==> src/rtl/seq_monitor.sv <==
// seq_monitor: checks that the 3-bit special sequence counter (0->5->6->2->7->0)
// advances legally. Holds are tolerated (enable-gated counter). It reports
// lock status, counts completed periods while locked, and flags/counts faults.
//
// Parameters:
//   LOCK_CNT  consecutive legal advances needed to declare lock (1..15)
//   CYC_W     width of period_cnt
// Ports:
//   clk         system clock, rising edge
//   rst_n       asynchronous active-low reset
//   q           counter value under test, sampled every edge
//   clr         synchronous clear of fault, counters and lock state
//   locked      sequence verified and tracking
//   fault       illegal value/transition seen while locked
//   period_cnt  completed 7->0 wraps seen while locked (modulo 2^CYC_W)
//   err_cnt     number of faults, saturating at 15
// Build option:
//   SEQ_MON_STICKY_FAULT_EN  when defined, FAULT is held until clr;
//                            otherwise fault is a one-cycle pulse and the
//                            monitor re-hunts automatically.
module seq_monitor #(
  parameter int unsigned LOCK_CNT = 2,
  parameter int unsigned CYC_W    = 8
) (
  input  logic             clk,
  input  logic             rst_n,
  input  logic [2:0]       q,
  input  logic             clr,
  output logic             locked,
  output logic             fault,
  output logic [CYC_W-1:0] period_cnt,
  output logic [3:0]       err_cnt
);

  localparam int unsigned Q_W   = 3;
  localparam int unsigned RUN_W = 4;
  localparam int unsigned ERR_W = 4;

  localparam logic [RUN_W-1:0] LOCK_TGT = RUN_W'(LOCK_CNT);
  localparam logic [ERR_W-1:0] ERR_MAX  = '1;

  typedef enum logic [1:0] {
    ST_INIT   = 2'd0,
    ST_HUNT   = 2'd1,
    ST_LOCKED = 2'd2,
    ST_FAULT  = 2'd3
  } state_t;

  state_t             state, state_n;
  logic [Q_W-1:0]     q_d;
  logic [RUN_W-1:0]   run, run_n, run_inc;
  logic [CYC_W-1:0]   period_n;
  logic [ERR_W-1:0]   err_n;
  logic               locked_n, fault_n;
  logic               is_adv, is_hold, is_wrap;

  // Membership in the legal code set {0,5,6,2,7}
  function automatic logic code_legal(input logic [Q_W-1:0] v);
    case (v)
      3'd0, 3'd5, 3'd6, 3'd2, 3'd7: code_legal = 1'b1;
      default:                      code_legal = 1'b0;
    endcase
  endfunction

  // Expected next code of the counter
  function automatic logic [Q_W-1:0] code_succ(input logic [Q_W-1:0] v);
    case (v)
      3'd0:    code_succ = 3'd5;
      3'd5:    code_succ = 3'd6;
      3'd6:    code_succ = 3'd2;
      3'd2:    code_succ = 3'd7;
      3'd7:    code_succ = 3'd0;
      default: code_succ = 3'd0;
    endcase
  endfunction

  // Transition classification of the current sample against the previous one
  always_comb begin
    is_adv  = code_legal(q_d) && code_legal(q) && (q == code_succ(q_d));
    is_hold = code_legal(q) && (q == q_d);
    is_wrap = is_adv && (q_d == 3'd7);
    run_inc = run + RUN_W'(1);
  end

  // Next-state and next-output logic; clr overrides every other event
  always_comb begin
    state_n  = state;
    run_n    = run;
    period_n = period_cnt;
    err_n    = err_cnt;

    if (clr) begin
      state_n  = ST_HUNT;
      run_n    = '0;
      period_n = '0;
      err_n    = '0;
    end else begin
      case (state)
        ST_INIT: begin
          state_n = ST_HUNT;
          run_n   = '0;
        end
        ST_HUNT: begin
          if (is_adv) begin
            if (run_inc == LOCK_TGT) begin
              state_n = ST_LOCKED;
              run_n   = '0;
            end else begin
              run_n = run_inc;
            end
          end else if (!is_hold) begin
            run_n = '0;
          end
        end
        ST_LOCKED: begin
          if (is_adv || is_hold) begin
            if (is_wrap) period_n = period_cnt + CYC_W'(1);
          end else begin
            state_n = ST_FAULT;
            if (err_cnt != ERR_MAX) err_n = err_cnt + ERR_W'(1);
          end
        end
        ST_FAULT: begin
`ifdef SEQ_MON_STICKY_FAULT_EN
          // Held until clr; q is ignored apart from q_d sampling
          state_n = ST_FAULT;
`else
          // One-cycle fault pulse, then re-hunt from scratch
          state_n = ST_HUNT;
          run_n   = '0;
`endif
        end
        default: begin
          state_n = ST_INIT;
          run_n   = '0;
        end
      endcase
    end

    locked_n = (state_n == ST_LOCKED);
    fault_n  = (state_n == ST_FAULT);
  end

  // State, sample history and registered outputs
  always_ff @(posedge clk or negedge rst_n) begin
    if (!rst_n) begin
      state      <= ST_INIT;
      q_d        <= '0;
      run        <= '0;
      locked     <= 1'b0;
      fault      <= 1'b0;
      period_cnt <= '0;
      err_cnt    <= '0;
    end else begin
      state      <= state_n;
      q_d        <= q;
      run        <= run_n;
      locked     <= locked_n;
      fault      <= fault_n;
      period_cnt <= period_n;
      err_cnt    <= err_n;
    end
  end

endmodule

==> config.mk <==
export PLATFORM = asap7
export DESIGN_NAME = seq_monitor
export DESIGN_NICKNAME = d
export VERILOG_FILES = /design/src/rtl/seq_monitor.sv
export SDC_FILE = /design/constraint.sdc
export NUM_CORES = 1
export LEC_CHECK = 0
export ABC_AREA = 0
export BUFFER_PORTS_ARGS = -buffer_cell BUFx2_ASAP7_75t_R
export CAP_MARGIN = 20
export CORE_AREA = 1 1 7.2 7.4
export CORNER = TC
export CTS_BUF_LIST = BUFx16f_ASAP7_75t_R
export DETAILED_ROUTE_END_ITERATION = 8
export DIE_AREA = 0 0 8.2 8.4
export PLACE_DENSITY = 0.76
export SKIP_CTS_REPAIR_TIMING = 1
export SLEW_MARGIN = 20
export SYNTH_ARGS = -nofsm -noshare
export SYNTH_HDL_FRONTEND = slang
export SYNTH_SLANG_ARGS = --single-unit
==> constraint.sdc <==
# times in ps, capacitances in fF
create_clock -name clk -period 320 [get_ports clk]
set_clock_uncertainty 10 [all_clocks]
set_input_delay 32 -clock clk [delete_from_list [all_inputs] [get_ports clk]]
set_output_delay 32 -clock clk [all_outputs]
set_load 1 [all_outputs]
==> asap7_excerpts/config.mk <==
# Excerpt of asap7/config.mk
# A value set with ?= is a default, which the design's own settings replace.
export DONT_USE_CELLS          = *x1p*_ASAP7* *xp*_ASAP7*
export DONT_USE_CELLS          += SDF* ICG*
export IO_PLACER_H             ?= M4
export IO_PLACER_V             ?= M5
export MIN_ROUTING_LAYER       ?= M2
export MIN_CLK_ROUTING_LAYER   ?= M4
export MAX_ROUTING_LAYER       ?= M7
==> asap7_excerpts/tech.lef <==
# Excerpt of asap7/lef/asap7_tech_1x_201209.lef
LAYER M1
  TYPE ROUTING ;
  DIRECTION VERTICAL ;
  PITCH 0.036 ;
  WIDTH 0.018 ;
END M1
LAYER M2
  TYPE ROUTING ;
  DIRECTION HORIZONTAL ;
  WIDTH 0.018 ;
  PITCH 0.045 0.036 ;
END M2
LAYER M3
  TYPE ROUTING ;
  DIRECTION VERTICAL ;
  PITCH 0.036 ;
  WIDTH 0.018 ;
END M3
LAYER M4
  TYPE ROUTING ;
  DIRECTION HORIZONTAL ;
  PITCH 0.048 ;
  WIDTH 0.024 ;
END M4
LAYER M5
  TYPE ROUTING ;
  DIRECTION VERTICAL ;
  PITCH 0.048 ;
  WIDTH 0.024 ;
END M5
LAYER M6
  TYPE ROUTING ;
  DIRECTION HORIZONTAL ;
  PITCH 0.064 ;
  WIDTH 0.032 ;
END M6
LAYER M7
  TYPE ROUTING ;
  DIRECTION VERTICAL ;
  PITCH 0.064 ;
  WIDTH 0.032 ;
  TYPE ROUTING ;
  DIRECTION VERTICAL ;
END M7
# Excerpt of asap7/lef/asap7sc7p5t_28_R_1x_220121a.lef
SITE asap7sc7p5t
  CLASS CORE ;
  SIZE 0.054 BY 0.270 ;
END asap7sc7p5t
==> asap7_excerpts/setRC.tcl <==
# Excerpt of asap7/setRC.tcl
# kohm/um and fF/um, for estimates until the routed wires are extracted.
set_layer_rc -layer M2 -resistance 4.62311E-02 -capacitance 1.84542E-01
set_layer_rc -layer M3 -resistance 3.63251E-02 -capacitance 1.53955E-01
set_layer_rc -layer M4 -resistance 2.03083E-02 -capacitance 1.89434E-01
set_layer_rc -layer M5 -resistance 1.93005E-02 -capacitance 1.71593E-01
set_layer_rc -layer M6 -resistance 1.18619E-02 -capacitance 1.76146E-01
set_layer_rc -layer M7 -resistance 1.25311E-02 -capacitance 1.47030E-01
set_wire_rc -signal -resistance 3.23151E-02 -capacitance 1.73323E-01
set_wire_rc -clock -resistance 5.13971E-02 -capacitance 1.44549E-01
==> asap7_excerpts/cells.lib <==
/* Parts of the Liberty data used for synthesis and timing (excerpt, values as in the source). It
   holds, for a selection of cell families, the type with the most instances after synthesis (run
   1). Some cells of the worst setup path after synthesis (run 1) are included. Some of that path's
   arcs have their delay table, with only the index points near the path's slews and loads. Of an
   arc's conditions, only those that set its delay on the path are kept. The other tables are
   samples, cut to their first index points. All files have the units and conditions of the first.
   Everything else is left out. */
/* asap7/lib/NLDM/asap7sc7p5t_AO_RVT_TT_nldm_211120.lib.gz */
library (asap7sc7p5t_AO_RVT_TT_nldm_211120) {
  delay_model : table_lookup;
  capacitive_load_unit (1,ff);
  leakage_power_unit : "1pW";
  time_unit : "1ps";
  voltage_unit : "1V";
  nom_temperature : 25;
  nom_voltage : 0.7;
  operating_conditions (PVT_0P7V_25C) {
    process : 1;
    temperature : 25;
    voltage : 0.7;
  }
  lu_table_template (delay_template_7x7_x1) {
    variable_1 : input_net_transition;
    variable_2 : total_output_net_capacitance;
  }
  cell (AO21x1_ASAP7_75t_R) {
    area : 0.08748;
    leakage_power () {
      value : 121.333;
    }
    pin (Y) {
      direction : output;
      function : "(A1 * A2) + (B)";
      max_capacitance : 46.08;
    }
    pin (A1) {
      direction : input;
      capacitance : 0.556025;
    }
    pin (A2) {
      direction : input;
      capacitance : 0.57002;
    }
    pin (B) {
      direction : input;
      capacitance : 0.570737;
    }
  }
  cell (AOI21x1_ASAP7_75t_R) {
    area : 0.11664;
    pin (Y) {
      direction : output;
      function : "(!A1 * !B) + (!A2 * !B)";
      max_capacitance : 23.04;
      timing () {
        related_pin : "A2";
        timing_sense : negative_unate;
        timing_type : combinational;
        cell_rise (delay_template_7x7_x1) {
          index_1 ("10, 20, 40");
          index_2 ("0.36, 0.72");
          values ( \
            "10.205, 11.6247", \
            "12.4691, 14.1163", \
            "15.6743, 17.6764" \
          );
        }
      }
    }
    pin (A1) {
      direction : input;
      capacitance : 1.11252;
    }
    pin (A2) {
      direction : input;
      capacitance : 0.963289;
    }
    pin (B) {
      direction : input;
      capacitance : 1.13437;
    }
  }
}
/* asap7/lib/NLDM/asap7sc7p5t_INVBUF_RVT_TT_nldm_220122.lib.gz */
library (asap7sc7p5t_INVBUF_RVT_TT_nldm_211120) {
  cell (INVx1_ASAP7_75t_R) {
    area : 0.04374;
    leakage_power () {
      value : 51.1588;
    }
    pin (Y) {
      direction : output;
      function : "!A";
      max_capacitance : 46.08;
    }
    pin (A) {
      direction : input;
      capacitance : 0.619928;
    }
  }
}
/* asap7/lib/NLDM/asap7sc7p5t_OA_RVT_TT_nldm_211120.lib.gz */
library (asap7sc7p5t_OA_RVT_TT_nldm_211120) {
  lu_table_template (delay_template_7x7_x1) {
    variable_1 : input_net_transition;
    variable_2 : total_output_net_capacitance;
  }
  cell (OA211x2_ASAP7_75t_R) {
    area : 0.11664;
    pin (Y) {
      direction : output;
      function : "(A1 * B * C) + (A2 * B * C)";
      max_capacitance : 92.16;
      timing () {
        related_pin : "B";
        timing_sense : positive_unate;
        timing_type : combinational;
        when : "(A1 * A2 * C)";
        cell_fall (delay_template_7x7_x1) {
          index_1 ("5, 10");
          index_2 ("1.44, 2.88, 5.76");
          values ( \
            "35.09, 39.0991, 45.5272", \
            "36.8354, 40.8781, 47.2683" \
          );
        }
      }
    }
    pin (A1) {
      direction : input;
      capacitance : 0.488092;
    }
    pin (A2) {
      direction : input;
      capacitance : 0.516908;
    }
    pin (B) {
      direction : input;
      capacitance : 0.393812;
    }
    pin (C) {
      direction : input;
      capacitance : 0.404454;
    }
  }
  cell (OAI21x1_ASAP7_75t_R) {
    area : 0.11664;
    leakage_power () {
      value : 140.085;
    }
    pin (Y) {
      direction : output;
      function : "(!A1 * !A2) + (!B)";
      max_capacitance : 46.08;
    }
    pin (A1) {
      direction : input;
      capacitance : 1.1124;
    }
    pin (A2) {
      direction : input;
      capacitance : 0.952497;
    }
    pin (B) {
      direction : input;
      capacitance : 1.25069;
    }
  }
}
/* asap7/lib/NLDM/asap7sc7p5t_SEQ_RVT_TT_nldm_220123.lib */
library (asap7sc7p5t_SEQ_RVT_TT_nldm_220123) {
  lu_table_template (delay_template_7x7) {
    variable_1 : input_net_transition;
    variable_2 : total_output_net_capacitance;
  }
  power_lut_template (passive_power_template_7x1) {
    variable_1 : input_transition_time;
  }
  cell (DFFASRHQNx1_ASAP7_75t_R) {
    area : 0.37908;
    leakage_power () {
      value : 288.555;
    }
    pin (QN) {
      direction : output;
      function : "IQN";
      max_capacitance : 46.08;
      timing () {
        related_pin : "CLK";
        timing_sense : non_unate;
        timing_type : rising_edge;
        cell_fall (delay_template_7x7) {
          index_1 ("5, 10");
          index_2 ("0.72, 1.44");
          values ( \
            "52.3163, 58.133", \
            "54.0278, 59.8579" \
          );
        }
      }
    }
    pin (CLK) {
      direction : input;
      capacitance : 0.462899;
      internal_power () {
        when : "(!D * !RESETN * !SETN * !QN)";
        rise_power (passive_power_template_7x1) {
          index_1 ("5, 10");
          values ( \
            "0.267014, 0.264108" \
          );
        }
      }
    }
    pin (D) {
      direction : input;
      capacitance : 0.561679;
    }
    pin (RESETN) {
      direction : input;
      capacitance : 0.73979;
    }
    pin (SETN) {
      direction : input;
      capacitance : 1.07945;
    }
    ff (IQN,IQNN) {
      clear : "!SETN";
      clocked_on : "CLK";
      next_state : "!D";
      preset : "!RESETN";
    }
  }
}
/* asap7/lib/NLDM/asap7sc7p5t_SIMPLE_RVT_TT_nldm_211120.lib.gz */
library (asap7sc7p5t_SIMPLE_RVT_TT_nldm_211120) {
  lu_table_template (delay_template_7x7_x1) {
    variable_1 : input_net_transition;
    variable_2 : total_output_net_capacitance;
  }
  power_lut_template (power_template_7x7_x1) {
    variable_1 : input_transition_time;
    variable_2 : total_output_net_capacitance;
  }
  cell (OR3x1_ASAP7_75t_R) {
    area : 0.08748;
    leakage_power () {
      value : 98.7865;
    }
    pin (Y) {
      direction : output;
      function : "(A) + (B) + (C)";
      max_capacitance : 46.08;
      internal_power () {
        related_pin : "C";
        rise_power (power_template_7x7_x1) {
          index_1 ("5, 10, 20");
          index_2 ("0.72, 1.44");
          values ( \
            "0.0965984, 0.10064", \
            "0.0930368, 0.0970033", \
            "0.0893297, 0.0924312" \
          );
        }
      }
    }
    pin (A) {
      direction : input;
      capacitance : 0.591509;
    }
    pin (B) {
      direction : input;
      capacitance : 0.553062;
    }
    pin (C) {
      direction : input;
      capacitance : 0.553348;
    }
  }
  cell (OR4x1_ASAP7_75t_R) {
    area : 0.10206;
    pin (Y) {
      direction : output;
      function : "(A) + (B) + (C) + (D)";
      max_capacitance : 46.08;
      timing () {
        related_pin : "C";
        timing_sense : positive_unate;
        timing_type : combinational;
        cell_fall (delay_template_7x7_x1) {
          index_1 ("10, 20, 40");
          index_2 ("2.88, 5.76");
          values ( \
            "47.6996, 58.7343", \
            "49.7185, 60.7637", \
            "53.553, 64.5761" \
          );
        }
      }
    }
    pin (A) {
      direction : input;
      capacitance : 0.596175;
    }
    pin (B) {
      direction : input;
      capacitance : 0.551855;
    }
    pin (C) {
      direction : input;
      capacitance : 0.547777;
    }
    pin (D) {
      direction : input;
      capacitance : 0.567232;
    }
  }
}
== The excerpt's cells in the synthesized netlist (run 1) ==
{| class="wikitable"
|+ Instances and area
! library cell !! number !! area (sq um)
|-
| INVx1 || 28 || 1.225
|-
| DFFASRHQNx1 || 23 || 8.719
|-
| OR3x1 || 15 || 1.312
|-
| AO21x1 || 9 || 0.787
|-
| OAI21x1 || 7 || 0.816
|-
| OR4x1 || 5 || 0.510
|-
| OA211x2 || 4 || 0.467
|-
| AOI21x1 || 3 || 0.350
|-
| types not in the excerpt (21) || 56 || 6.094
|-
| all cells || 150 || 20.281
|}

== Slew, load and delay along the worst setup path after synthesis (run 1) ==
Ideal clock, no wire load.

* Path type: reg2reg
* Launch clock arrival: 0.0 ps

{| class="wikitable"
|+ Arc by arc
! library cell !! pins !! edge in and out !! input transition (ps) !! fanout !! load capacitance (fF) !! cell delay (ps) !! arrival at the output (ps)
|-
| DFFASRHQNx1 || CLK -> QN || rise -> fall || 0.0 || 1 || 1.20 || 54.5 || 54.5
|-
| BUFx6f || A -> Y || fall -> fall || 25.6 || 9 || 6.00 || 25.3 || 79.8
|-
| AO21x1 || B -> Y || fall -> fall || 11.9 || 1 || 0.39 || 21.1 || 101.0
|-
| OA211x2 || B -> Y || fall -> fall || 7.8 || 1 || 0.52 || 33.5 || 134.5
|-
| OA211x2 || A2 -> Y || fall -> fall || 12.4 || 2 || 1.07 || 32.6 || 167.0
|-
| OR4x1 || C -> Y || fall -> fall || 14.3 || 4 || 3.56 || 51.2 || 218.2
|-
| OR3x1 || C -> Y || fall -> fall || 33.2 || 2 || 1.50 || 37.5 || 255.7
|-
| AOI21x1 || A2 -> Y || fall -> rise || 17.7 || 1 || 0.56 || 12.8 || 268.5
|}

* Arrival time: 268.5 ps
* Required time: 286.5 ps
* Path slack: 17.9 ps

==> metrics.txt, run 1 <==
cell count after synthesis 150; Startpoint Class flop; Starting Density 53.1%; Syn Std Cell Area around 20 um2; std cell rows 23; share of layout cells above drive strength 1 ~26%; GR Util All Layers under 10%; Max-slew headroom about two thirds; Hold WC Path Type input port to async pin; worst skew pair latency around 37 ps; Synth async-reset ratio 100%; average cell area after synthesis 0.135 um2; Final GP Congestion approximately 0.51; Setup Crit Path Kind flop to flop; largest net degree at the start of global routing 24; Chip Width approximately 8.2 um; final worst slack roughly 15 ps; antenna-violating nets left 0; crit path to err_cnt[3]$_DFFE_PN0P_; largest area contributor in the netlist DFFASRHQNx1; TritonRoute pass-1 iters 2; Via density 6.02; diodes inserted 0; total CTS buffers 3; most frequent cells in the layout 29 x INVx1, 23 x DFFASRHQNx1, 23 x TIEHIx1; vias 1,432; final hold viol count 1; # IOs 20; vias in the first global route between 1,000 and 1,500; synth top area cells DFFASRHQNx1 43%, OR3x1 6.5%, INVx1 6.0%, OAI21x1 4.0%, XNOR2x2 4.0%; CTS tree built; worst path required time approximately 330 ps; first-pass GRT wire length roughly 570 um; status finished, violations left; Tmin final between 300 and 400 ps; Setup WS pre-CTS approximately 19 ps; layout net count slightly below 200; FF-to-FF Start q_d[2]$_DFF_PN0_; crit-path cells NAND2x1 -> INVx1 -> AO221x1 -> OR4x1 -> OR3x1 -> AOI21x1; Netlist cell types 29; R2R setup slack 15 ps; worst-case clock buffer depth 2; area delta synth->final 21.0%; RSZ-0062 raised after global routing false; Fmax achieved 3280 MHz; Yosys warnings 1; Synth top area share a little over two fifths; Final setup viols 0; Core Footprint between 30 and 40 um2; die area around 70 um2; sum of negative setup slack 0 ps; slowest CP cell DFFASRHQNx1; Yosys reg bits 23; P per Cell Area about 6700 nW/um2; failing checks negative hold slack; H-tree depth 1; DRC 0; IO buf count 19; WP data arrival roughly 310 ps; VDD IR max 3330 uV; Seq/Total Area, Yosys a little over two fifths; Slew Viols, Final 0; WHS -0.767 ps; Detailed Place HPWL ~270 um; Clock transition at path regs about 11 ps; P_leak ~0.019 uW; starting DRC count in detailed routing 7; Critical Path Sink Type flop; # fillers around 210; DR WL/cell around 1.4 um; Slew @ Worst Pin a little over 100 ps; reg2reg end err_cnt[3]$_DFFE_PN0P_; CP Max Fanout 8; Die Ht between 8 and 9 um; CTS Sinks 23; CP max stage delay 84 ps; Congestion Overflow GR 0; Final Cycle Share between 90% and 100%; Worst setup startpoint q_d[2]$_DFF_PN0_; final wirelength 343 um; reg2reg path depth 6; commonest non-fill, non-tap cell in the layout INVx1; Clock Root Buffer BUFx16f; ys flop type DFFASRHQNx1; max cap viols 0
==> cell usage after synthesis, drive strengths merged, types with 3 or more instances <==
master and instances:
OR3 15, OAI21 7, OR2 3, AND4 5
BUF 9, OA211 4, NAND2 7, XNOR2 7
DFFASRHQN 23, AND3 8, INV 28, AND2 5
OR4 5, AO21 9, AOI21 3
==> through the flow <==
stage	instances	power [uW]	cell area (um2)	utilization (%)
global route	238	169	24.5	64.2
floorplan	172	67.3	21.2	-
global placement	232	69.3	23.4	61.2
CTS	236	165	24.4	63.8
finish	238	165	24.5	64.2
detailed placement	232	69.6	23.4	61.2
==> worst min-delay path by stage <==
stage          start                     end  slack [ps]  cells past startpoint
6_report       rst_n      run[2]$_DFFE_PN0P_        -0.8                      1
5_1_grt        rst_n      run[2]$_DFFE_PN0P_           2                      1
4_1_cts         q[2]        q_d[2]$_DFF_PN0_          -1                      1
3_5_place_dp    q[2]        q_d[2]$_DFF_PN0_          38                      1
3_3_place_gp    q[2]        q_d[2]$_DFF_PN0_          37                      1
2_1_floorplan  rst_n  err_cnt[0]$_DFFE_PN0P_         0.8                      0
==> cell families after synthesis <==
family | after synthesis | share of synthesized area [%]
AOI/OAI and AO/OA | 28 | 15.1
xor gates and xnor gates | 8 | 6.54
buffers and inverters | 37 | 10.9
DFF | 23 | 43.0
other | 1 | 0.216
and+or+nand+nor | 53 | 24.2
==> state kept, by name, summed over array words and instances (netlist names) <==
signal	count
locked	1
period_cnt	8
err_cnt	4
state	2
q_d	3
fault	1
run	4
==> where the power goes <==
group          internal (uW)  total [uW]  switching, uW
registers               50.7        51.8           1.10
clock network           65.5        95.7           30.2
logic                   6.30        17.4           11.1
total                    123         165           42.4
==> worst max-delay path, delay by kind of cell (launching register included) <==
| family | cells | cell delay [ps] |
|---|---|---|
| and+or+nand+nor | 3 | 122 |
| AOI/OAI and AO/OA | 2 | 49 |
| DFF | 1 | 84 |
| buffers and inverters | 1 | 18 |
==> final cells by class <==
| cell class | instances | area [um2] | share of cell area, % |
|---|---|---|---|
| clock inverter | 1 | 0.0437 | 0.178 |
| timing repair buffer | 25 | 1.94 | 7.90 |
| tie | 23 | 1.01 | 4.10 |
| clock buffer | 3 | 0.962 | 3.92 |
| inverter | 28 | 1.22 | 4.99 |
| tap | 46 | 1.34 | 5.47 |
| sequential | 23 | 8.72 | 35.5 |
| multi-input combinational | 89 | 9.30 | 37.9 |
==> layer usage <==
metal | global-route usage (%) | wire length (um) | vias to the layer above
M1 | - | - | 557
M2 | 13.7 | 124 | 783
M3 | 13.8 | 177 | 85
M4 | 2.16 | 35 | 7
M5 | 1.16 | 5 | 0
M6 | 0 | 0 | 0
M7 | 0 | 0 | -
(Power assumes the default switching activity.)
==> run 2, diff against run 1 <==
--- a/config.mk
+++ b/config.mk
@@ -8,12 +8,13 @@
 export ABC_AREA = 0
 export BUFFER_PORTS_ARGS = -buffer_cell BUFx2_ASAP7_75t_R
 export CAP_MARGIN = 20
-export CORE_AREA = 1 1 7.2 7.4
+export CORE_AREA = 1 1 7.1 7.3
 export CORNER = TC
 export CTS_BUF_LIST = BUFx16f_ASAP7_75t_R
 export DETAILED_ROUTE_END_ITERATION = 8
-export DIE_AREA = 0 0 8.2 8.4
-export PLACE_DENSITY = 0.76
+export DIE_AREA = 0 0 8.1 8.3
+export PLACE_DENSITY = 0.78
+export SETUP_SLACK_MARGIN = 2.0
 export SKIP_CTS_REPAIR_TIMING = 1
 export SLEW_MARGIN = 20
 export SYNTH_ARGS = -nofsm -noshare
==> run 2 against run 1 <==
  * The run now ends clean
  * Core utilization increased by 0.37 points
  * Global-route usage decreased by 0.14 points
  * Sequential share of layout area rose by 0.43 points
  * Clock power is 0.5% lower
  * Wire length fell by 3.8%
  * Maximum frequency shrank 1.6%
  * Final area decreased by 1.2%
  * Cell count shrank 1.3%
==> metrics.txt, run 2 (same netlist as run 1, synthesis figures left out) <==
Startpoint Class flop; H-tree depth 1; first-pass GRT wire length approximately 540 um; Core Footprint ~38 um2; area of the multi-input gates a little over 9 um2; Comb power frac 10.3%; Post-DP Area approximately 23 um2; Final Non-Filler Cells about 240; Clock Root Buffer BUFx16f; layout net count 196; DRC 0; M2 wire length 124 um; Fmax achieved roughly 3200 MHz; CP Max Fanout 11; commonest non-fill, non-tap cell in the layout INVx1; Setup WS pre-CTS -2.45 ps; share of layout cells above drive strength 1 around a quarter; area delta synth->final 19.6%; Via density ~5.9; worst-case clock buffer depth 2; fin area around 24 um2; WP data arrival 317 ps; Hold WC Path Type input port to flop; Net Sw Frac between 20% and 30%; WHS a little over 0.7 ps; Chip Width 8.10 um; CTS tree built; Setup Crit Path Kind flop to flop; die area ~67 um2; Largest regs period_cnt (8), err_cnt (4), run (4); GR Util All Layers 6.21%; DR WL/cell 1.40 um; Detailed Place HPWL around 260 um; vias between 1,000 and 1,500; status finished clean; std cell rows 23; Seq. cell area 8.72 um2; diodes inserted 0; IO buf count 19; VDD IR max about 4700 uV; Slew @ Worst Pin around 100 ps; max cap viols 0; Flop pwr share a little under a third; worst skew pair latency approximately 36 ps; final worst slack 10.5 ps; Largest Register period_cnt; internal power 122 uW; # fillers approximately 200; max reg flops 8; Starting Density a little over half; Slew Viols, Final 0; Die Ht 8.30 um; final hold viol count 0; Final Cycle Share a little over nine tenths; antenna-violating nets left 0; P_leak roughly 0.018 uW; M3 wire len between 150 and 200 um; Net Sw Power roughly 42 uW; Congestion Overflow GR 0; dpl cells between 200 and 250; most frequent cells in the layout 29 x INVx1, 23 x DFFASRHQNx1, 23 x TIEHIx1; Clk network pwr share approximately three fifths; P per Cell Area ~6800 nW/um2; largest net degree at the start of global routing 24; CTS Sinks 23; worst path required time roughly 330 ps; total CTS buffers 3; Clock transition at path regs 10 ps; TritonRoute pass-1 iters 4; M4 wire len between 20 and 25 um; Max-slew headroom around 69%; # IOs 20; RSZ-0062 raised after global routing false; Critical Path Sink Type flop; total power 164 uW; final wirelength about 330 um; Tmin final approximately 310 ps; starting DRC count in detailed routing 45; Final setup viols 0; Final GP Congestion about 0.5; vias in the first global route 1,309
[run 2: changes by cell type in the layout (fill, tap and decap cells not counted)]
cell    before  now
BUFx2       21   20
BUFx3        3    2
BUFx6f       1    0
OR3x1       15   14
OR3x2        0    1
[run 2: through the flow]
stage / setup TNS, ps / util [%]
3_3_place_gp: 0 / 61.6
6_report: 0 / 64.6
3_5_place_dp: -7.93 / 61.6
2_1_floorplan: 0 / -
5_1_grt: 0 / 64.6
4_1_cts: -8.26 / 64.3
[run 2: routing by layer]
| layer | vias up | GRT usage (%) | part of all wire (%) |
|---|---|---|---|
| M7 | - | 0 | 0 |
| M1 | 552 | - | - |
| M6 | 0 | 0 | 0 |
| M5 | 0 | 1.64 | 2.7 |
| M2 | 766 | 12.9 | 38 |
| M3 | 59 | 13.7 | 53 |
| M4 | 12 | 1.83 | 6.4 |
[run 2: final timing paths]
path                                        start                        end  slack (ps)  depth (start not counted)
max in group asynchronous                   rst_n           q_d[1]$_DFF_PN0_         278                          1
setup / recovery                 q_d[0]$_DFF_PN0_  period_cnt[4]$_DFFE_PN0P_          11                          6
min in group asynchronous                   rst_n  period_cnt[7]$_DFFE_PN0P_           1                          1
hold / removal                               q[0]           q_d[0]$_DFF_PN0_         0.7                          1
setup reg to reg                 q_d[0]$_DFF_PN0_  period_cnt[4]$_DFFE_PN0P_          11                          6
hold reg to reg            err_cnt[3]$_DFFE_PN0P_     err_cnt[3]$_DFFE_PN0P_          50                          1
[run 2: final cells by class]
type | instances | share of cell area (%)
sequential | 23 | 36.0
tie | 23 | 4.15
inverter | 28 | 5.05
clock inverter | 1 | 0.180
clock buffer | 3 | 3.97
multi-input combinational | 89 | 38.4
tap | 46 | 5.53
timing repair buffer | 22 | 6.73
[run 2: power by group through the flow]
stage / clock network, uW / registers (uW) / logic [uW]
final: 95.2 / 51.9 / 16.8
after global placement: 0 / 52.8 / 16.3
after floorplan: 0 / 52.0 / 15.2
after CTS: 96.6 / 51.9 / 16.5
after global routing: 99.3 / 51.9 / 17.7
after detailed placement: 0 / 52.8 / 16.5
[run 2: critical path, stage by stage (launching register included)]
cell and delay, ps:
DFFASRHQNx1 76, XNOR2x1 32, AND5x1 46, AOI21x1 18
OR3x2 58, OAI21x1 21, AND3x2 30
==> run 3, diff against run 2 <==
--- a/config.mk
+++ b/config.mk
@@ -13,6 +13,7 @@
 export CTS_BUF_LIST = BUFx16f_ASAP7_75t_R
 export DETAILED_ROUTE_END_ITERATION = 8
 export DIE_AREA = 0 0 8.1 8.3
+export HOLD_SLACK_MARGIN = 12.0
 export PLACE_DENSITY = 0.78
 export SETUP_SLACK_MARGIN = 2.0
 export SKIP_CTS_REPAIR_TIMING = 1
==> run 3 against run 2 <==
  * Worst setup slack improved by 0.13 ps
  * Core utilization rose by 0.78 points
  * Wire length rose by 0.91%
  * Total power rose by 0.35%
  * Combinational power rose by 5%
  * Clock power barely moved
  * Clock-buffer cell count did not move
  * First-iteration DRC count fell by 31%
==> metrics.txt, run 3 (same netlist as run 1, synthesis figures left out) <==
status finished clean; DR WL/cell roughly 1.4 um; Net Sw Power 41.6 uW; Final Non-Filler Cells roughly 240; Clock transition at path regs ~10 ps; routing usage on M3 around 14%; # IOs 20; internal power ~120 uW; max cap viols 0; IO buf count 19; Fmax achieved ~3200 MHz; Final Cycle Share 96.7%; Net Sw Frac roughly 25%; vias ~1,400; Starting Density 54.0%; final hold viol count 0; worst-case clock buffer depth 2; # fillers a little under 200; WP data arrival approximately 320 ps; Die Ht a little over 8 um; Critical Path Sink Type flop; layout net count 200; CTS tree built; RSZ-0062 raised after global routing false; largest net degree at the start of global routing 24; CP Max Fanout 11; CTS Sinks 23; area delta synth->final 21.0%; sum of negative setup slack 0 ps; Largest Register period_cnt; Hold WC Path Type input port to flop; final wirelength 333 um; most frequent cells in the layout 29 x INVx1, 24 x BUFx2, 23 x DFFASRHQNx1, 23 x TIEHIx1, 14 x OR3x1; Startpoint Class flop; first-pass GRT wire length ~540 um; starting DRC count in detailed routing 31; antenna-violating nets left 0; Final GP Congestion a little under 0.5; DRC 0; Post-DP Area 23.2 um2; worst path required time ~330 ps; P_leak around 0.018 uW; Setup WS pre-CTS -2.45 ps; fin area about 25 um2; WHS between 15 and 20 ps; Congestion Overflow GR 0; Final setup viols 0; M3 wire len approximately 180 um; M2 usage between 10% and 20%; std cell rows 23; Max-slew headroom 69.2%; die area approximately 67 um2; vias in the first global route ~1,300; Detailed Place HPWL between 200 and 300 um; M4 wire len 22 um; Setup Crit Path Kind flop to flop; Clk network pwr share 57.7%; max reg flops 8; Slew Viols, Final 0; total CTS buffers 3; M2 wire length roughly 120 um; Tmin final 309 ps; Core Footprint about 38 um2; GR Layer Usage M4 under 10%; H-tree depth 1; VDD IR max approximately 4600 uV; GR Util All Layers between 6 and 7%; Chip Width about 8.1 um; diodes inserted 0; commonest non-fill, non-tap cell in the layout INVx1; final worst slack between 10 and 15 ps; dpl cells 230; P per Cell Area about 6700 nW/um2; Flop pwr share 31.6%; share of layout cells above drive strength 1 about a quarter; Comb power frac between 10% and 20%; GR peak layer M3; Clock Root Buffer BUFx16f; worst skew pair latency around 36 ps; Via density slightly below 6; Slew @ Worst Pin ~99 ps; Largest regs period_cnt (8), err_cnt (4), run (4); TritonRoute pass-1 iters 3
-- run 3: cell count changes in the layout (fill, tap and decap cells not counted), sizes merged --
cell	change
BUF	+4
-- run 3: critical path, cell delays in order, from the launching register on --
cell and delay, ps:
DFFASRHQNx1 76, XNOR2x1 32, AND5x1 46, AOI21x1 18, OR3x2 58, OAI21x1 21
AND3x2 30
-- run 3: worst paths after layout --
path                                             start                        end  slack (ps)  depth (start not counted)
worst max-delay path                  q_d[0]$_DFF_PN0_  period_cnt[4]$_DFFE_PN0P_          11                          6
max in group asynchronous                        rst_n           q_d[1]$_DFF_PN0_         262                          2
worst min register to register  err_cnt[3]$_DFFE_PN0P_     err_cnt[3]$_DFFE_PN0P_          50                          1
min in group asynchronous                        rst_n  period_cnt[7]$_DFFE_PN0P_          16                          2
worst min-delay path                              q[2]           q_d[2]$_DFF_PN0_          16                          2
worst max register to register        q_d[0]$_DFF_PN0_  period_cnt[4]$_DFFE_PN0P_          11                          6
-- run 3: layout make-up --
type | instances | area [um2] | share of cell area (%)
Tie cell | 23 | 1.01 | 4.10
Clock buffer | 3 | 0.962 | 3.92
Tap cell | 46 | 1.34 | 5.47
Inverter | 28 | 1.22 | 4.99
Clock inverter | 1 | 0.0437 | 0.178
Sequential cell | 23 | 8.72 | 35.5
Multi-Input combinational cell | 89 | 9.32 | 38.0
Timing Repair Buffer | 26 | 1.92 | 7.84
-- run 3: per-stage QoR --
stage / total power, uW / utilization [%]
3_3_place_gp: 69.0 / 61.6
5_1_grt: 170 / 65.3
4_1_cts: 165 / 64.3
6_report: 164 / 65.3
2_1_floorplan: 67.3 / -
3_5_place_dp: 69.4 / 61.6
-- run 3: power by group through the flow --
| stage | sequential (uW) | combinational (uW) | clock, uW |
|---|---|---|---|
| 6_report | 51.9 | 17.6 | 94.9 |
| 5_1_grt | 51.9 | 18.6 | 99.3 |
| 4_1_cts | 51.9 | 16.5 | 96.6 |
| 3_5_place_dp | 52.8 | 16.5 | 0 |
| 3_3_place_gp | 52.8 | 16.3 | 0 |
| 2_1_floorplan | 52.0 | 15.2 | 0 |
-- run 3: routing by layer --
layer | vias up | part of all wire [%]
M1 | 560 | -
M2 | 768 | 37
M3 | 61 | 53
M4 | 12 | 6.6
M5 | 0 | 2.1
M6 | 0 | 0
M7 | - | 0
